### src/rtl/acc_writeback.sv
// -----------------------------------------------------------------------------
// acc_writeback
//   Downstream stage of the MAC array. Each lane's accumulator is requantized
//   to W bits (arithmetic right shift, optional ReLU, saturation), the lane
//   group is queued in a small FIFO, and the valid lanes are serialized one
//   byte per transfer to the output memory at an auto-incrementing address.
//
// Ports
//   clk        in   rising-edge clock
//   rst        in   asynchronous reset, active-low
//   acc_in_0..3 in  per-lane signed accumulators (ACC_W)
//   valid_in   in   per-lane result valid; a nonzero value captures a group
//   shift      in   right-shift amount, sampled with valid_in
//   relu_en    in   clamp negatives to 0, sampled with valid_in
//   start      in   1-cycle pulse: flush, load base_addr, clear overflow
//   base_addr  in   first write address, sampled on start
//   wr_valid   out  write request
//   wr_ready   in   memory accepts the write
//   wr_addr    out  write address
//   wr_data    out  write data (signed)
//   busy       out  results pending anywhere in the block
//   overflow   out  sticky: a lane group was dropped on a full FIFO
//   count      out  FIFO occupancy
// -----------------------------------------------------------------------------
module acc_writeback #(
   parameter int ACC_W  = 16,
   parameter int W      = 8,
   parameter int DEPTH  = 8,
   parameter int ADDR_W = 8
) (
   input  logic                     clk,
   input  logic                     rst,
   input  logic [ACC_W-1:0]         acc_in_0,
   input  logic [ACC_W-1:0]         acc_in_1,
   input  logic [ACC_W-1:0]         acc_in_2,
   input  logic [ACC_W-1:0]         acc_in_3,
   input  logic [3:0]               valid_in,
   input  logic [3:0]               shift,
   input  logic                     relu_en,
   input  logic                     start,
   input  logic [ADDR_W-1:0]        base_addr,
   output logic                     wr_valid,
   input  logic                     wr_ready,
   output logic [ADDR_W-1:0]        wr_addr,
   output logic [W-1:0]             wr_data,
   output logic                     busy,
   output logic                     overflow,
   output logic [$clog2(DEPTH):0]   count
);

   localparam int N_MACS = 4;
   localparam int PTR_W  = $clog2(DEPTH);
   localparam int CNT_W  = PTR_W + 1;
   localparam int LANE_W = $clog2(N_MACS);
   localparam logic [CNT_W-1:0] FULL = CNT_W'(DEPTH);
   localparam logic signed [ACC_W-1:0] SAT_HI = ACC_W'((2 ** (W - 1)) - 1);
   localparam logic signed [ACC_W-1:0] SAT_LO = ~SAT_HI;

   typedef enum logic {IDLE, EMIT} state_t;

   function automatic logic [W-1:0] quantize(input logic [ACC_W-1:0] acc,
                                             input logic [3:0]       sh,
                                             input logic             relu);
      logic signed [ACC_W-1:0] v;
      v = $signed(acc) >>> sh;
      if (relu && v < 0) v = '0;
      if (v > SAT_HI)      v = SAT_HI;
      else if (v < SAT_LO) v = SAT_LO;
      return v[W-1:0];
   endfunction

   logic [ACC_W-1:0]      acc [N_MACS];
   assign acc[0] = acc_in_0;
   assign acc[1] = acc_in_1;
   assign acc[2] = acc_in_2;
   assign acc[3] = acc_in_3;

   // Stage 1: quantized lane group
   logic                  s1_valid;
   logic [N_MACS-1:0]     s1_mask;
   logic [N_MACS*W-1:0]   s1_data;

   // FIFO
   logic [N_MACS-1:0]     mem_mask [DEPTH];
   logic [N_MACS*W-1:0]   mem_data [DEPTH];
   logic [PTR_W-1:0]      wr_ptr, rd_ptr;

   // Output side
   state_t                state_q, state_d;
   logic [N_MACS-1:0]     buf_mask;
   logic [N_MACS*W-1:0]   buf_data;
   logic [N_MACS-1:0]     low_bit;
   logic [LANE_W-1:0]     sel;
   logic                  last_lane, xfer, pop, push_ok;

   // NOTE: sequential state uses non-blocking assignments so every register
   // sees the pre-edge values of the others, independent of statement order.
   always_ff @(posedge clk or negedge rst) begin
      if (!rst) begin
         s1_valid <= 1'b0;
         s1_mask  <= '0;
         s1_data  <= '0;
      end else if (start) begin
         s1_valid <= 1'b0;
      end else begin
         s1_valid <= |valid_in;
         if (|valid_in) begin
            s1_mask <= valid_in;
            for (int i = 0; i < N_MACS; i++)
               s1_data[i*W +: W] <= quantize(acc[i], shift, relu_en);
         end
      end
   end

   // Lowest remaining lane: two's-complement isolates the least significant set bit.
   assign low_bit   = buf_mask & (~buf_mask + 1'b1);
   assign last_lane = (buf_mask == low_bit);
   assign xfer      = (state_q == EMIT) && wr_ready;

   always_comb begin
      sel = '0;
      for (int i = N_MACS - 1; i >= 0; i--)
         if (buf_mask[i]) sel = LANE_W'(i);
   end

   // NOTE: every signal written here gets a default first, so no path leaves
   // it unassigned and no latch is inferred.
   always_comb begin
      state_d = state_q;
      pop     = 1'b0;
      case (state_q)
         IDLE: if (count != '0) begin
            pop     = 1'b1;
            state_d = EMIT;
         end
         EMIT: if (xfer && last_lane) begin
            if (count != '0) pop = 1'b1;   // refill with no bubble
            else             state_d = IDLE;
         end
         default: state_d = IDLE;
      endcase
      if (start) begin
         state_d = IDLE;
         pop     = 1'b0;
      end
   end

   // A full FIFO still takes the entry when the head leaves in the same cycle.
   assign push_ok = s1_valid && !start && ((count < FULL) || pop);

   // NOTE: the FIFO storage has no reset; occupancy and pointers alone define
   // which entries are meaningful, so clearing the array would be wasted logic.
   always_ff @(posedge clk) begin
      if (push_ok) begin
         mem_mask[wr_ptr] <= s1_mask;
         mem_data[wr_ptr] <= s1_data;
      end
   end

   always_ff @(posedge clk or negedge rst) begin
      if (!rst) begin
         wr_ptr   <= '0;
         rd_ptr   <= '0;
         count    <= '0;
         state_q  <= IDLE;
         buf_mask <= '0;
         buf_data <= '0;
         wr_addr  <= '0;
         overflow <= 1'b0;
      end else begin
         state_q <= state_d;
         if (start) begin
            wr_ptr   <= '0;
            rd_ptr   <= '0;
            count    <= '0;
            wr_addr  <= base_addr;
            overflow <= 1'b0;
         end else begin
            if (push_ok) wr_ptr <= wr_ptr + 1'b1;
            if (pop)     rd_ptr <= rd_ptr + 1'b1;
            count <= count + CNT_W'(push_ok) - CNT_W'(pop);
            if (xfer) wr_addr <= wr_addr + 1'b1;
            if (s1_valid && !push_ok) overflow <= 1'b1;
         end
         if (pop) begin
            buf_mask <= mem_mask[rd_ptr];
            buf_data <= mem_data[rd_ptr];
         end else if (xfer) begin
            buf_mask <= buf_mask & ~low_bit;
         end
      end
   end

   assign wr_valid = (state_q == EMIT);
   assign wr_data  = wr_valid ? buf_data[sel*W +: W] : '0;
   assign busy     = s1_valid || (count != '0) || (state_q == EMIT);

endmodule
### config.mk
export PLATFORM = asap7
export DESIGN_NAME = acc_writeback
export DESIGN_NICKNAME = d
export VERILOG_FILES = /design/src/rtl/acc_writeback.sv
export SDC_FILE = /design/constraint.sdc
export NUM_CORES = 1
export LEC_CHECK = 0
export BUFFER_PORTS_ARGS = -buffer_cell BUFx2_ASAP7_75t_R
export CAP_MARGIN = 25
export CORE_AREA = 1.2 1.2 24.3 24.5
export CORNER = TC
export CTS_CLUSTER_DIAMETER = 8
export DETAILED_ROUTE_END_ITERATION = 8
export DIE_AREA = 0 0 25.5 25.7
export PLACE_DENSITY = 0.84
export REMOVE_ABC_BUFFERS = 1
export SLEW_MARGIN = 20
export SYNTH_ARGS = -nofsm -noshare
export SYNTH_HDL_FRONTEND = slang
export SYNTH_SLANG_ARGS = --single-unit
export TNS_END_PERCENT = 10
### constraint.sdc
# times in ps, capacitances in fF
create_clock -name clk -period 730 [get_ports clk]
set_input_delay 73 -clock clk [delete_from_list [all_inputs] [get_ports clk]]
set_output_delay 73 -clock clk [all_outputs]
set_load 2 [all_outputs]
==> summary.txt, run 1 <==
Outcome
  • Status: complete, no violations

Clock tree
  • Max H-tree Level: 1
  • CTS tree: built
  • Clk root buf: BUFx8
  • Clock slew at reported path FFs: 19 ps
  • CTS resizes: 0
  • # hold bufs at CTS: 6
  • Post-CTS Setup Bufs: 0
  • Worst-Skew Late Latency: 92 ps
  • Clk buf depth: 3
  • TritonCTS buffer count: 20
  • CTS sink cnt: 381

Critical path
  • Critical path required time: 809 ps
  • Arrival time worst endpoint: 578 ps
  • Setup crit start: buf_mask[0]
  • CP Cell Sequence: MAJx2, AOI22x1, OA21x2, NOR2x1, BUFx3, NAND2x2, BUFx3, AOI21x1
  • Critical Path Fanout Max: 33
  • Nature of the critical path endpoint: register
  • Slowest CP cell: NAND2x2
  • CP max stage delay: 87 ps
  • Cell mode on critical path: BUFx3
  • Kind of critical path: reg2reg
  • R2R Path Start: buf_mask[0]
  • Crit path launch type: register

Power and ir drop
  • Overall Power: 2.34 mW
  • Power density over cell area: 7140 mW/mm²
  • Max VDD drop: 0.00292 V
  • Lkg Pwr: 284 nW

Drt
  • Drt first-iter violations: 544
  • Post-Route WL: 6590 µm
  • Vias per cell: 8.23
  • Post-route ant nets: 0
  • 1st-pass router iterations: 4
  • Via Count: 22200
  • Drt wl/cell: 2.45 µm
  • DRC: 0

Logic synthesis
  • Mapped Cells: 2466
  • Cell variety after synth: 42
  • Flops & latches, synth: 381
  • Syn Area/Cell: 0.128 µm²
  • Post-synthesis sequential area ratio: 37.9%
  • Mapped Area: 315 µm²
  • Yosys Warn Count: 1

Placed design
  • Detailed placement HPWL: 4310 µm
  • IO Port Bufs: 107
  • Routability cong.: 0.568
  • Dpl cells: 2645
  • Setup WS pre-CTS: 205 ps
  • Placed inst area: 318 µm²

Cells and area
  • Area Growth Syn to Fin: 3.94%
  • # nets final: 2593
  • # diodes: 0
  • Final core utilization: 61.8%
  • Fin cells: 2691
  • Share of cells above drive strength 1: 36.5%
  • Final Cell Area: 327 µm²

Global route
  • Largest net degree at the start of global routing: 112
  • First-pass GRT wire length: 10300 µm
  • Overflow after GRT: 0
  • All-Layer GR Usage: 11.8%
  • Vias in the first global route: 19700

Die
  • I/O pin total: 108
  • Starting Density: 59.5%
  • Die width: 25.5 µm
  • Die Span Y: 25.7 µm
  • Die area: 655 µm²
  • Core ar.: 529 µm²
  • # rows: 85

Flow run
  • Maxcap violations: 0

STA
  • Fmax: 2000 MHz
  • Final hold slack: 5.88 ps
  • Fin. Hold Viols: 0
  • Finish-stage setup viols: 0
  • Slew HR: 21.9%
  • RSZ-0062 raised after global routing: no
  • Post-layout min period: 499 ps
  • Fin Setup TNS: 0 ps
  • Fin worst setup slack: 231 ps
  • Period utilization: 68.4%
  • Worst-Margin Slew: 250 ps
  • Max Slew Vio Count: 0
  • Worst Clk Skew: 10.5 ps

Min path
  • Hold crit path type: in2reg
  • Hold_sp: valid_in[0]
-- routing by layer --
layer | GRT usage [%] | wire length, µm | share of wire [%]
M2 | 28.8 | 2360 | 36
M3 | 24.5 | 3280 | 50
M4 | 2.19 | 845 | 13
M5 | 1.47 | 93 | 1.4
M6 | 0 | 2 | 0.030
M7 | 0 | 0 | 0
-- final timing paths --
path                                   end  slack, ps  depth (start not counted)
setup / recovery           mem_data[1][20]        231                          8
hold / removal                  s1_mask[0]          6                          2
setup reg to reg           mem_data[1][20]        231                          8
hold reg to reg             mem_data[4][4]         51                          1
max in group asynchronous      s1_data[12]        562                          3
min in group asynchronous         wr_valid         11                          2
-- final cells by class --
| cell class | instances | area [µm²] |
|---|---|---|
| Timing Repair Buffer | 150 | 11.9 |
| Clock inverter | 6 | 0.525 |
| Fill cell | 2576 | 202 |
| Clock buffer | 30 | 8.11 |
| Multi-Input combinational cell | 1679 | 170 |
| Tie cell | 93 | 4.07 |
| Sequential cell | 381 | 119 |
| Tap cell | 170 | 4.96 |
| Inverter | 182 | 8.08 |
-- cell usage after synthesis --
library cell / number / area [µm²]
DFFHQNx1: 288 / 84.0
AND2x2: 275 / 24.1
NAND2x1: 243 / 21.3
OA211x2: 221 / 25.8
AOI21x1: 212 / 24.7
BUFx2: 204 / 14.9
INVx1: 180 / 7.87
AO21x1: 179 / 15.7
OA21x2: 153 / 15.6
DFFASRHQNx1: 93 / 35.3
OR3x1: 84 / 7.35
AND3x1: 77 / 6.74
OAI21x1: 56 / 6.53
OR2x2: 53 / 4.64
NOR2x1: 25 / 2.19
AOI22x1: 16 / 2.33
AO221x1: 12 / 1.75
BUFx3: 12 / 1.05
AO211x2: 10 / 2.33
OR4x1: 10 / 1.02
XNOR2x2: 9 / 1.44
AND4x1: 8 / 0.816
AOI221x1: 8 / 1.63
AO32x1: 6 / 0.700
AOI211x1: 6 / 1.05
BUFx6f: 4 / 0.583
NAND2x2: 3 / 0.437
AO31x2: 2 / 0.467
BUFx12f: 2 / 0.525
INVx4: 2 / 0.175
OR5x1: 2 / 0.233
BUFx4f: 1 / 0.117
FAx1: 1 / 0.204
MAJx2: 1 / 0.131
NAND3x1: 1 / 0.160
NOR2x2: 1 / 0.146
OA221x2: 1 / 0.233
OA222x2: 1 / 0.175
OA22x2: 1 / 0.146
OA31x2: 1 / 0.219
OAI22x1: 1 / 0.146
TIEHIx1: 1 / 0.0437
-- state kept, by name, summed over array words and instances, names as in the netlist, 3 cells and up --
signal and count:
mem_data 256, buf_data 32, mem_mask 32, s1_data 32, wr_addr 8, buf_mask 4, count 4, s1_mask 4
rd_ptr 3, wr_ptr 3
-- critical path: cells and delay by family, from the launching register on --
kind	cells	cell delay [ps]
AO/OA/AOI/OAI	3	77
AND/OR/NAND/NOR	2	147
buffers and inverters	2	123
flip-flops	1	85
adder cells (fa/ha/maj)	1	43
-- cell families after synthesis --
logic type	count (synthesis)	share of synthesized area [%]
buffers and inverters	405	8.00
xor gates and xnor gates	9	0.459
other	1	0.0139
adders and majority gates	2	0.107
DFF	381	37.9
AOI/OAI and AO/OA	886	31.6
and+or+nand+nor	782	21.9
-- placed cells by master, fill, tap and decap left out, types with 8 or more instances in the layout --
master / Yosys / final
XNOR2x2: 9 / 9
OR4x1: 10 / 10
NAND2x1: 243 / 243
AND2x2: 275 / 275
DFFHQNx1: 288 / 288
AOI21x1: 212 / 212
TIEHIx1: 1 / 93
OR2x2: 53 / 53
AND4x1: 8 / 8
BUFx3: 12 / 29
AND3x1: 77 / 77
AOI22x1: 16 / 16
DFFASRHQNx1: 93 / 93
OAI21x1: 56 / 56
AOI221x1: 8 / 8
BUFx2: 204 / 115
AO211x2: 10 / 10
NOR2x1: 25 / 25
AO221x1: 12 / 12
AO21x1: 179 / 179
OA211x2: 221 / 221
INVx1: 180 / 179
OA21x2: 153 / 153
OR3x1: 84 / 84
BUFx16f: 0 / 18
-- power by group --
part	leakage (nW)	internal, mW	total, mW	switching [mW]
combinational	191	0.449	0.847	0.398
clock	13.2	0.238	0.450	0.213
sequential	79.5	0.897	1.04	0.141
total	284	1.58	2.34	0.752
Power figures use the tool's default switching activity.
==> run 2: changes to the inputs <==
==> constraint.sdc (replaced) <==
# times in ps, capacitances in fF
create_clock -name clk -period 495 [get_ports clk]
set_input_delay 49.5 -clock clk [delete_from_list [all_inputs] [get_ports clk]]
set_output_delay 49.5 -clock clk [all_outputs]
set_load 2 [all_outputs]
==> summary.txt, run 2 (same netlist as run 1, synthesis figures left out) <==
Outcome
  • Status: complete, no violations (unchanged)

Critical path
  • Kind of critical path: reg2out (was reg2reg)
  • R2r setup slk: 77 ps (was 231 ps)
  • Crit path launch type: register (unchanged)
  • Arrival time worst endpoint: 423 ps (was 578 ps)
  • Nature of the critical path endpoint: output pin (was register)
  • Critical Path Fanout Max: 32 (was 33)
  • Critical path required time: 446 ps (was 809 ps)

Drt
  • Vias per cell: 8.22 (was 8.23)
  • DRC: 0 (unchanged)
  • 1st-pass router iterations: 4 (unchanged)
  • Drt first-iter violations: 621 (was 544)
  • Via Count: 22400 (was 22200)
  • Post-route ant nets: 0 (unchanged)
  • Drt wl/cell: 2.45 µm (about the same)
  • Post-Route WL: 6690 µm (was 6590 µm)

Clock tree
  • CTS tree: built (unchanged)
  • CTS resizes: 0 (unchanged)
  • Clock slew at reported path FFs: 20 ps (was 19 ps)
  • Worst-Skew Late Latency: 92 ps (about the same)
  • Post-CTS Setup Bufs: 0 (unchanged)
  • Max H-tree Level: 1 (unchanged)
  • # hold bufs at CTS: 25 (was 6)
  • Clk root buf: BUFx8 (unchanged)
  • Clk buf depth: 3 (unchanged)
  • TritonCTS buffer count: 20 (unchanged)
  • CTS sink cnt: 381 (unchanged)

Die
  • I/O pin total: 108 (unchanged)
  • Core ar.: 529 µm² (unchanged)
  • # rows: 85 (unchanged)
  • Starting Density: 59.5% (unchanged)
  • Die Span Y: 25.7 µm (unchanged)
  • Die area: 655 µm² (unchanged)
  • Die width: 25.5 µm (unchanged)

STA
  • Max Slew Vio Count: 0 (unchanged)
  • Fin. Hold Viols: 0 (unchanged)
  • RSZ-0062 raised after global routing: no (unchanged)
  • Worst-Margin Slew: 196 ps (was 250 ps)
  • Fmax: 2120 MHz
  • Fin Setup TNS: 0 ps (unchanged)
  • Worst Clk Skew: 10.0 ps (was 10.5 ps)
  • Finish-stage setup viols: 0 (unchanged)
  • Slew HR: 38.6% (was 21.9%)
  • Post-layout min period: 472 ps
  • Period utilization: 95.4%

Global route
  • Vias in the first global route: 20100 (was 19700)
  • First-pass GRT wire length: 10500 µm (was 10300 µm)
  • Largest net degree at the start of global routing: 110 (was 112)
  • Overflow after GRT: 0 (unchanged)
  • All-Layer GR Usage: 12.0% (was 11.8%)

Cells and area
  • # nets final: 2629 (was 2593)
  • Area Growth Syn to Fin: 5.06% (was 3.94%)
  • Share of cells above drive strength 1: 37.4% (was 36.5%)
  • # diodes: 0 (unchanged)
  • Commonest non-fill, non-tap cell in the layout: DFFHQNx1 (unchanged)
  • Largest Register: mem_data (unchanged)
  • Max FFs per register: 256 (unchanged)
  • Final core utilization: 62.5% (was 61.8%)
  • Most frequent cells in the layout: DFFHQNx1 (288), AND2x2 (275), NAND2x1 (243) (unchanged)

Min path
  • Hold crit path type: in2reg (unchanged)

Flow run
  • Maxcap violations: 0 (unchanged)

Power and ir drop
  • Power density over cell area: 10500 mW/mm² (was 7140 mW/mm²)
  • Overall Power: 3.46 mW (was 2.34 mW)
  • Max VDD drop: 0.00391 V (was 0.00292 V)
  • Lkg Pwr: 288 nW (was 284 nW)

Placed design
  • Detailed placement HPWL: 4370 µm (was 4310 µm)
  • IO Port Bufs: 107 (unchanged)
  • Routability cong.: 0.561 (was 0.568)
-- run 2: changes by cell type in the layout (fill, tap and decap cells not counted) --
cell,previous run,this run
BUFx6f,7,12
BUFx4f,0,3
INVx3,5,2
BUFx4,3,1
BUFx3,29,41
BUFx2,115,133
INVx4,3,2
BUFx10,2,5
-- run 2: cell type report --
type / count / area (µm²)
clock buffers: 33 / 8.53
clock inverters: 2 / 0.219
fillers: 2625 / 198
inverters: 182 / 8.08
multi-input cells: 1679 / 170
flip-flops and latches: 381 / 119
well taps: 170 / 4.96
tie cells: 93 / 4.07
repair buffers: 186 / 15.3
-- run 2: critical path, cell delays in order (launching register included) --
cell	delay, ps
DFFASRHQNx1	83
AND2x2	33
OA21x2	76
NAND2x1	21
OA211x2	49
OA21x2	26
BUFx2	22
-- run 2: through the flow --
stage                     setup slack [ps]  instances  cell area, µm²  hold slack (ps)
after detailed placement              77.7       2666             320             51.7
final                                 22.8       2726             331             5.97
after CTS                             24.7       2726             331             2.44
after global routing                  13.1       2726             331             5.76
after floorplan                       -850       2335             302             28.3
after global placement                80.2       2666             320             51.1
-- run 2: metal layers --
metal / wire (µm) / vias to the layer above / share of wire, % / global-route usage [%]
M1: - / 8468 / - / -
M2: 2360 / 12200 / 35 / 29.3
M3: 3310 / 1645 / 50 / 24.8
M4: 928 / 94 / 14 / 2.54
M5: 88 / 2 / 1.3 / 1.46
M6: 2 / 0 / 0.030 / 0
M7: 0 / - / 0 / 0
-- run 2: final timing paths --
kind,cells past startpoint,end,startpoint
max,6,wr_data[5],buf_mask[0]
min in group asynchronous,4,buf_data[12],rst
max reg2reg,8,mem_data[4][26],buf_mask[0]
min,3,overflow,start
max in group asynchronous,4,s1_mask[2],rst
min reg2reg,1,mem_data[5][3],mem_data[5][3]
-- run 2: report_power, final --
part | switching, mW | internal (mW)
clock | 0.314 | 0.362
combinational | 0.589 | 0.667
sequential | 0.207 | 1.32
total | 1.11 | 2.35
==> run 3: changes to the inputs <==
--- a/config.mk
+++ b/config.mk
@@ -7,12 +7,12 @@
 export LEC_CHECK = 0
 export BUFFER_PORTS_ARGS = -buffer_cell BUFx2_ASAP7_75t_R
 export CAP_MARGIN = 25
-export CORE_AREA = 1.2 1.2 24.3 24.5
+export CORE_AREA = 1.2 1.2 25.1 25.3
 export CORNER = TC
 export CTS_CLUSTER_DIAMETER = 8
 export DETAILED_ROUTE_END_ITERATION = 8
-export DIE_AREA = 0 0 25.5 25.7
-export PLACE_DENSITY = 0.84
+export DIE_AREA = 0 0 26.3 26.5
+export PLACE_DENSITY = 0.83
 export REMOVE_ABC_BUFFERS = 1
 export SLEW_MARGIN = 20
 export SYNTH_ARGS = -nofsm -noshare
==> constraint.sdc (replaced) <==
# times in ps, capacitances in fF
create_clock -name clk -period 390 [get_ports clk]
set_input_delay 39 -clock clk [delete_from_list [all_inputs] [get_ports clk]]
set_output_delay 39 -clock clk [all_outputs]
set_load 2 [all_outputs]
==> summary.txt, run 3 (same netlist as run 1, synthesis figures left out) <==
STA
  • Post-layout min period: 394 ps
  • Max Slew Vio Count: 0 (unchanged)
  • Fmax: 2540 MHz
  • Worst-Margin Slew: 217 ps (was 196 ps)
  • RSZ-0062 raised after global routing: yes (was no)
  • Period utilization: 101%
  • Finish-stage setup viols: 5 (was 0)
  • Fin Setup TNS: -12.5 ps (was 0 ps)
  • Fin worst setup slack: -3.60 ps (was 22.8 ps)
  • Worst Clk Skew: 10.1 ps (was 10.0 ps)
  • Fin. Hold Viols: 3 (was 0)
  • Slew HR: 32.3% (was 38.6%)
  • Final hold slack: -0.452 ps (was 5.97 ps)

Drt
  • WL M4: 719 µm (was 928 µm)
  • Drt wl/cell: 2.39 µm (was 2.45 µm)
  • Wire length on M3: 3440 µm (was 3310 µm)
  • Vias per cell: 8.05 (was 8.22)
  • WL M2: 2410 µm (was 2360 µm)
  • Post-Route WL: 6650 µm (was 6690 µm)
  • DRC: 0 (unchanged)
  • 1st-pass router iterations: 4 (unchanged)
  • Via Count: 22400 (about the same)
  • Drt first-iter violations: 527 (was 621)
  • Post-route ant nets: 0 (unchanged)

Global route
  • Vias in the first global route: 20300 (was 20100)
  • First-pass GRT wire length: 10500 µm (about the same)
  • All-Layer GR Usage: 11.2% (was 12.0%)
  • Overflow after GRT: 0 (unchanged)
  • Busiest layer in global routing: M2 (unchanged)
  • Largest net degree at the start of global routing: 110 (unchanged)
  • GRT M4 Usage: 1.68% (was 2.54%)
  • M2 Use GR: 26.8% (was 29.3%)
  • Routing usage on M3: 24.4% (was 24.8%)

Clock tree
  • Clock slew at reported path FFs: 22 ps (was 20 ps)
  • Worst-Skew Late Latency: 93 ps (was 92 ps)
  • CTS tree: built (unchanged)
  • CTS sink cnt: 381 (unchanged)
  • Clk root buf: BUFx8 (unchanged)
  • Clk buf depth: 3 (unchanged)
  • Max H-tree Level: 1 (unchanged)
  • TritonCTS buffer count: 21 (was 20)

Cells and area
  • # nets final: 2676 (was 2629)
  • Largest Register: mem_data (unchanged)
  • Share of cells above drive strength 1: 38.6% (was 37.4%)
  • # diodes: 0 (unchanged)
  • Max FFs per register: 256 (unchanged)
  • Final Cell Area: 336 µm² (was 331 µm²)
  • Commonest non-fill, non-tap cell in the layout: DFFHQNx1 (unchanged)
  • Most frequent cells in the layout: DFFHQNx1 (288), AND2x2 (275), NAND2x1 (243) (unchanged)
  • Fin cells: 2780 (was 2726)
  • Area Growth Syn to Fin: 6.72% (was 5.06%)

Min path
  • Hold crit path type: in2async (was in2reg)

Critical path
  • Critical path required time: 351 ps (was 446 ps)
  • Crit path launch type: register (unchanged)
  • R2R Path Start: rd_ptr[1] (was buf_mask[0])
  • CP max stage delay: 63 ps (was 83 ps)
  • Delay-heaviest family, CP: compound AO/OA/AOI/OAI gates (unchanged)
  • Setup crit start: buf_mask[3] (was buf_mask[0])
  • Buf+Inv Stages, Crit Path: 4 (was 1)
  • CP Cell Sequence: BUFx3, INVx2, OA21x2, BUFx6f, NAND2x1, OA211x2, OA21x2, BUFx6f (was AND2x2, OA21x2, NAND2x1, OA211x2, OA21x2, BUFx2)
  • Kind of critical path: reg2out (unchanged)
  • Critical Path Fanout Max: 8 (was 32)
  • Arrival time worst endpoint: 355 ps (was 423 ps)
  • Nature of the critical path endpoint: output pin (unchanged)
  • Slowest CP cell: DFFASRHQNx1 (unchanged)

Die
  • Die Span Y: 26.5 µm (was 25.7 µm)
  • Core ar.: 566 µm² (was 529 µm²)
  • I/O pin total: 108 (unchanged)
  • # rows: 88 (was 85)
  • Starting Density: 55.6% (was 59.5%)
  • Die width: 26.3 µm (was 25.5 µm)
  • Die area: 697 µm² (was 655 µm²)

Power and ir drop
  • Overall Power: 4.42 mW (was 3.46 mW)
  • Lkg Pwr: 297 nW (was 288 nW)
  • Max VDD drop: 0.00560 V (was 0.00391 V)
  • Flop pwr share: 43.8% (was 44.2%)
  • Pint: 2.99 mW (was 2.35 mW)
  • Switching share of power: 32.4% (was 32.1%)
  • Logic pwr share: 37.7% (was 36.3%)
  • Power density over cell area: 13200 mW/mm² (was 10500 mW/mm²)
  • Clock Power Share: 18.5% (was 19.5%)
  • Psw: 1.43 mW (was 1.11 mW)

Placed design
  • IO Port Bufs: 107 (unchanged)
  • Detailed placement HPWL: 4570 µm (was 4370 µm)
  • Routability cong.: 0.562 (was 0.561)
  • Setup WS pre-CTS: 23.8 ps (was 77.7 ps)
  • Dpl cells: 2700 (was 2666)
  • Placed inst area: 324 µm² (was 320 µm²)

Outcome
  • Failing checks: hold timing, setup timing
  • Status: finished, violations left (was complete, no violations)

Flow run
  • Maxcap violations: 0 (unchanged)
## run 3: cell types whose count changed in the layout (fill, tap and decap cells not counted)
cell | previous run | this run
INVx1 | 179 | 178
INVx4 | 2 | 3
BUFx2 | 133 | 141
INVx13 | 0 | 1
BUFx24 | 2 | 0
BUFx6f | 12 | 27
INVx3 | 2 | 1
INVx2 | 0 | 2
BUFx4f | 3 | 5
BUFx10 | 5 | 8
BUFx3 | 41 | 60
CKINVDCx5p33 | 0 | 1
## run 3: final cells by class
cell class,instances,area [µm²]
Clock buffer,32,7.64
Clock inverter,5,0.831
Fill cell,2716,230
Inverter,182,8.09
Multi-Input combinational cell,1679,170
Sequential cell,381,119
Tap cell,176,5.13
Tie cell,93,4.07
Timing Repair Buffer,232,20.6
## run 3: final timing paths
| kind | endpoint | slack, ps | cells after the start |
|---|---|---|---|
| max | wr_data[4] | -4 | 8 |
| min | buf_data[18] | -0.5 | 4 |
| max reg2reg | buf_data[15] | 17 | 7 |
| min reg2reg | mem_data[4][27] | 51 | 1 |
| max in group asynchronous | buf_data[7] | 312 | 4 |
| min in group clk | s1_data[17] | 2 | 3 |
## run 3: timing repair
| action | CTS | global route |
|---|---|---|
| setup buffers | 6 | 0 |
| hold buffers | 35 | 0 |
| pin swaps | 3 | 1 |
| resized for setup | 12 | 1 |
| endpoints found under the hold margin | 53 | 0 |
| setup endpoints to repair | 8 | 8 |
| gates cloned | 2 | 0 |
## run 3: power groups by stage
stage / clock network (mW) / registers [mW] / logic (mW)
after floorplan: 0 / 1.98 / 1.31
after global placement: 0 / 1.97 / 1.59
after detailed placement: 0 / 1.98 / 1.61
after CTS: 0.815 / 1.94 / 1.66
after global routing: 0.846 / 1.95 / 1.74
final: 0.818 / 1.94 / 1.67
## run 3: layer usage
layer | vias to the layer above | share of wire, %
M7 | - | 0
M6 | 0 | 0
M5 | 0 | 1.2
M4 | 80 | 11
M3 | 1378 | 52
M2 | 12400 | 36
M1 | 8563 | -
## run 3: worst reg2reg max path, stage by stage, from the launching register on
cell and delay (ps):
DFFASRHQNx1 69, BUFx10 42, AND2x2 120, AO21x1 22, OR2x2 22, OA211x2 35
OR3x1 34, OAI21x1 10
## run 3: per-stage QoR
step	hold slack, ps	utilization, %
final	-0.452	59.4
after global routing	0.352	59.4
after CTS	0.0417	59.4
after detailed placement	51.5	57.2
after global placement	51.0	57.2
after floorplan	17.8	-
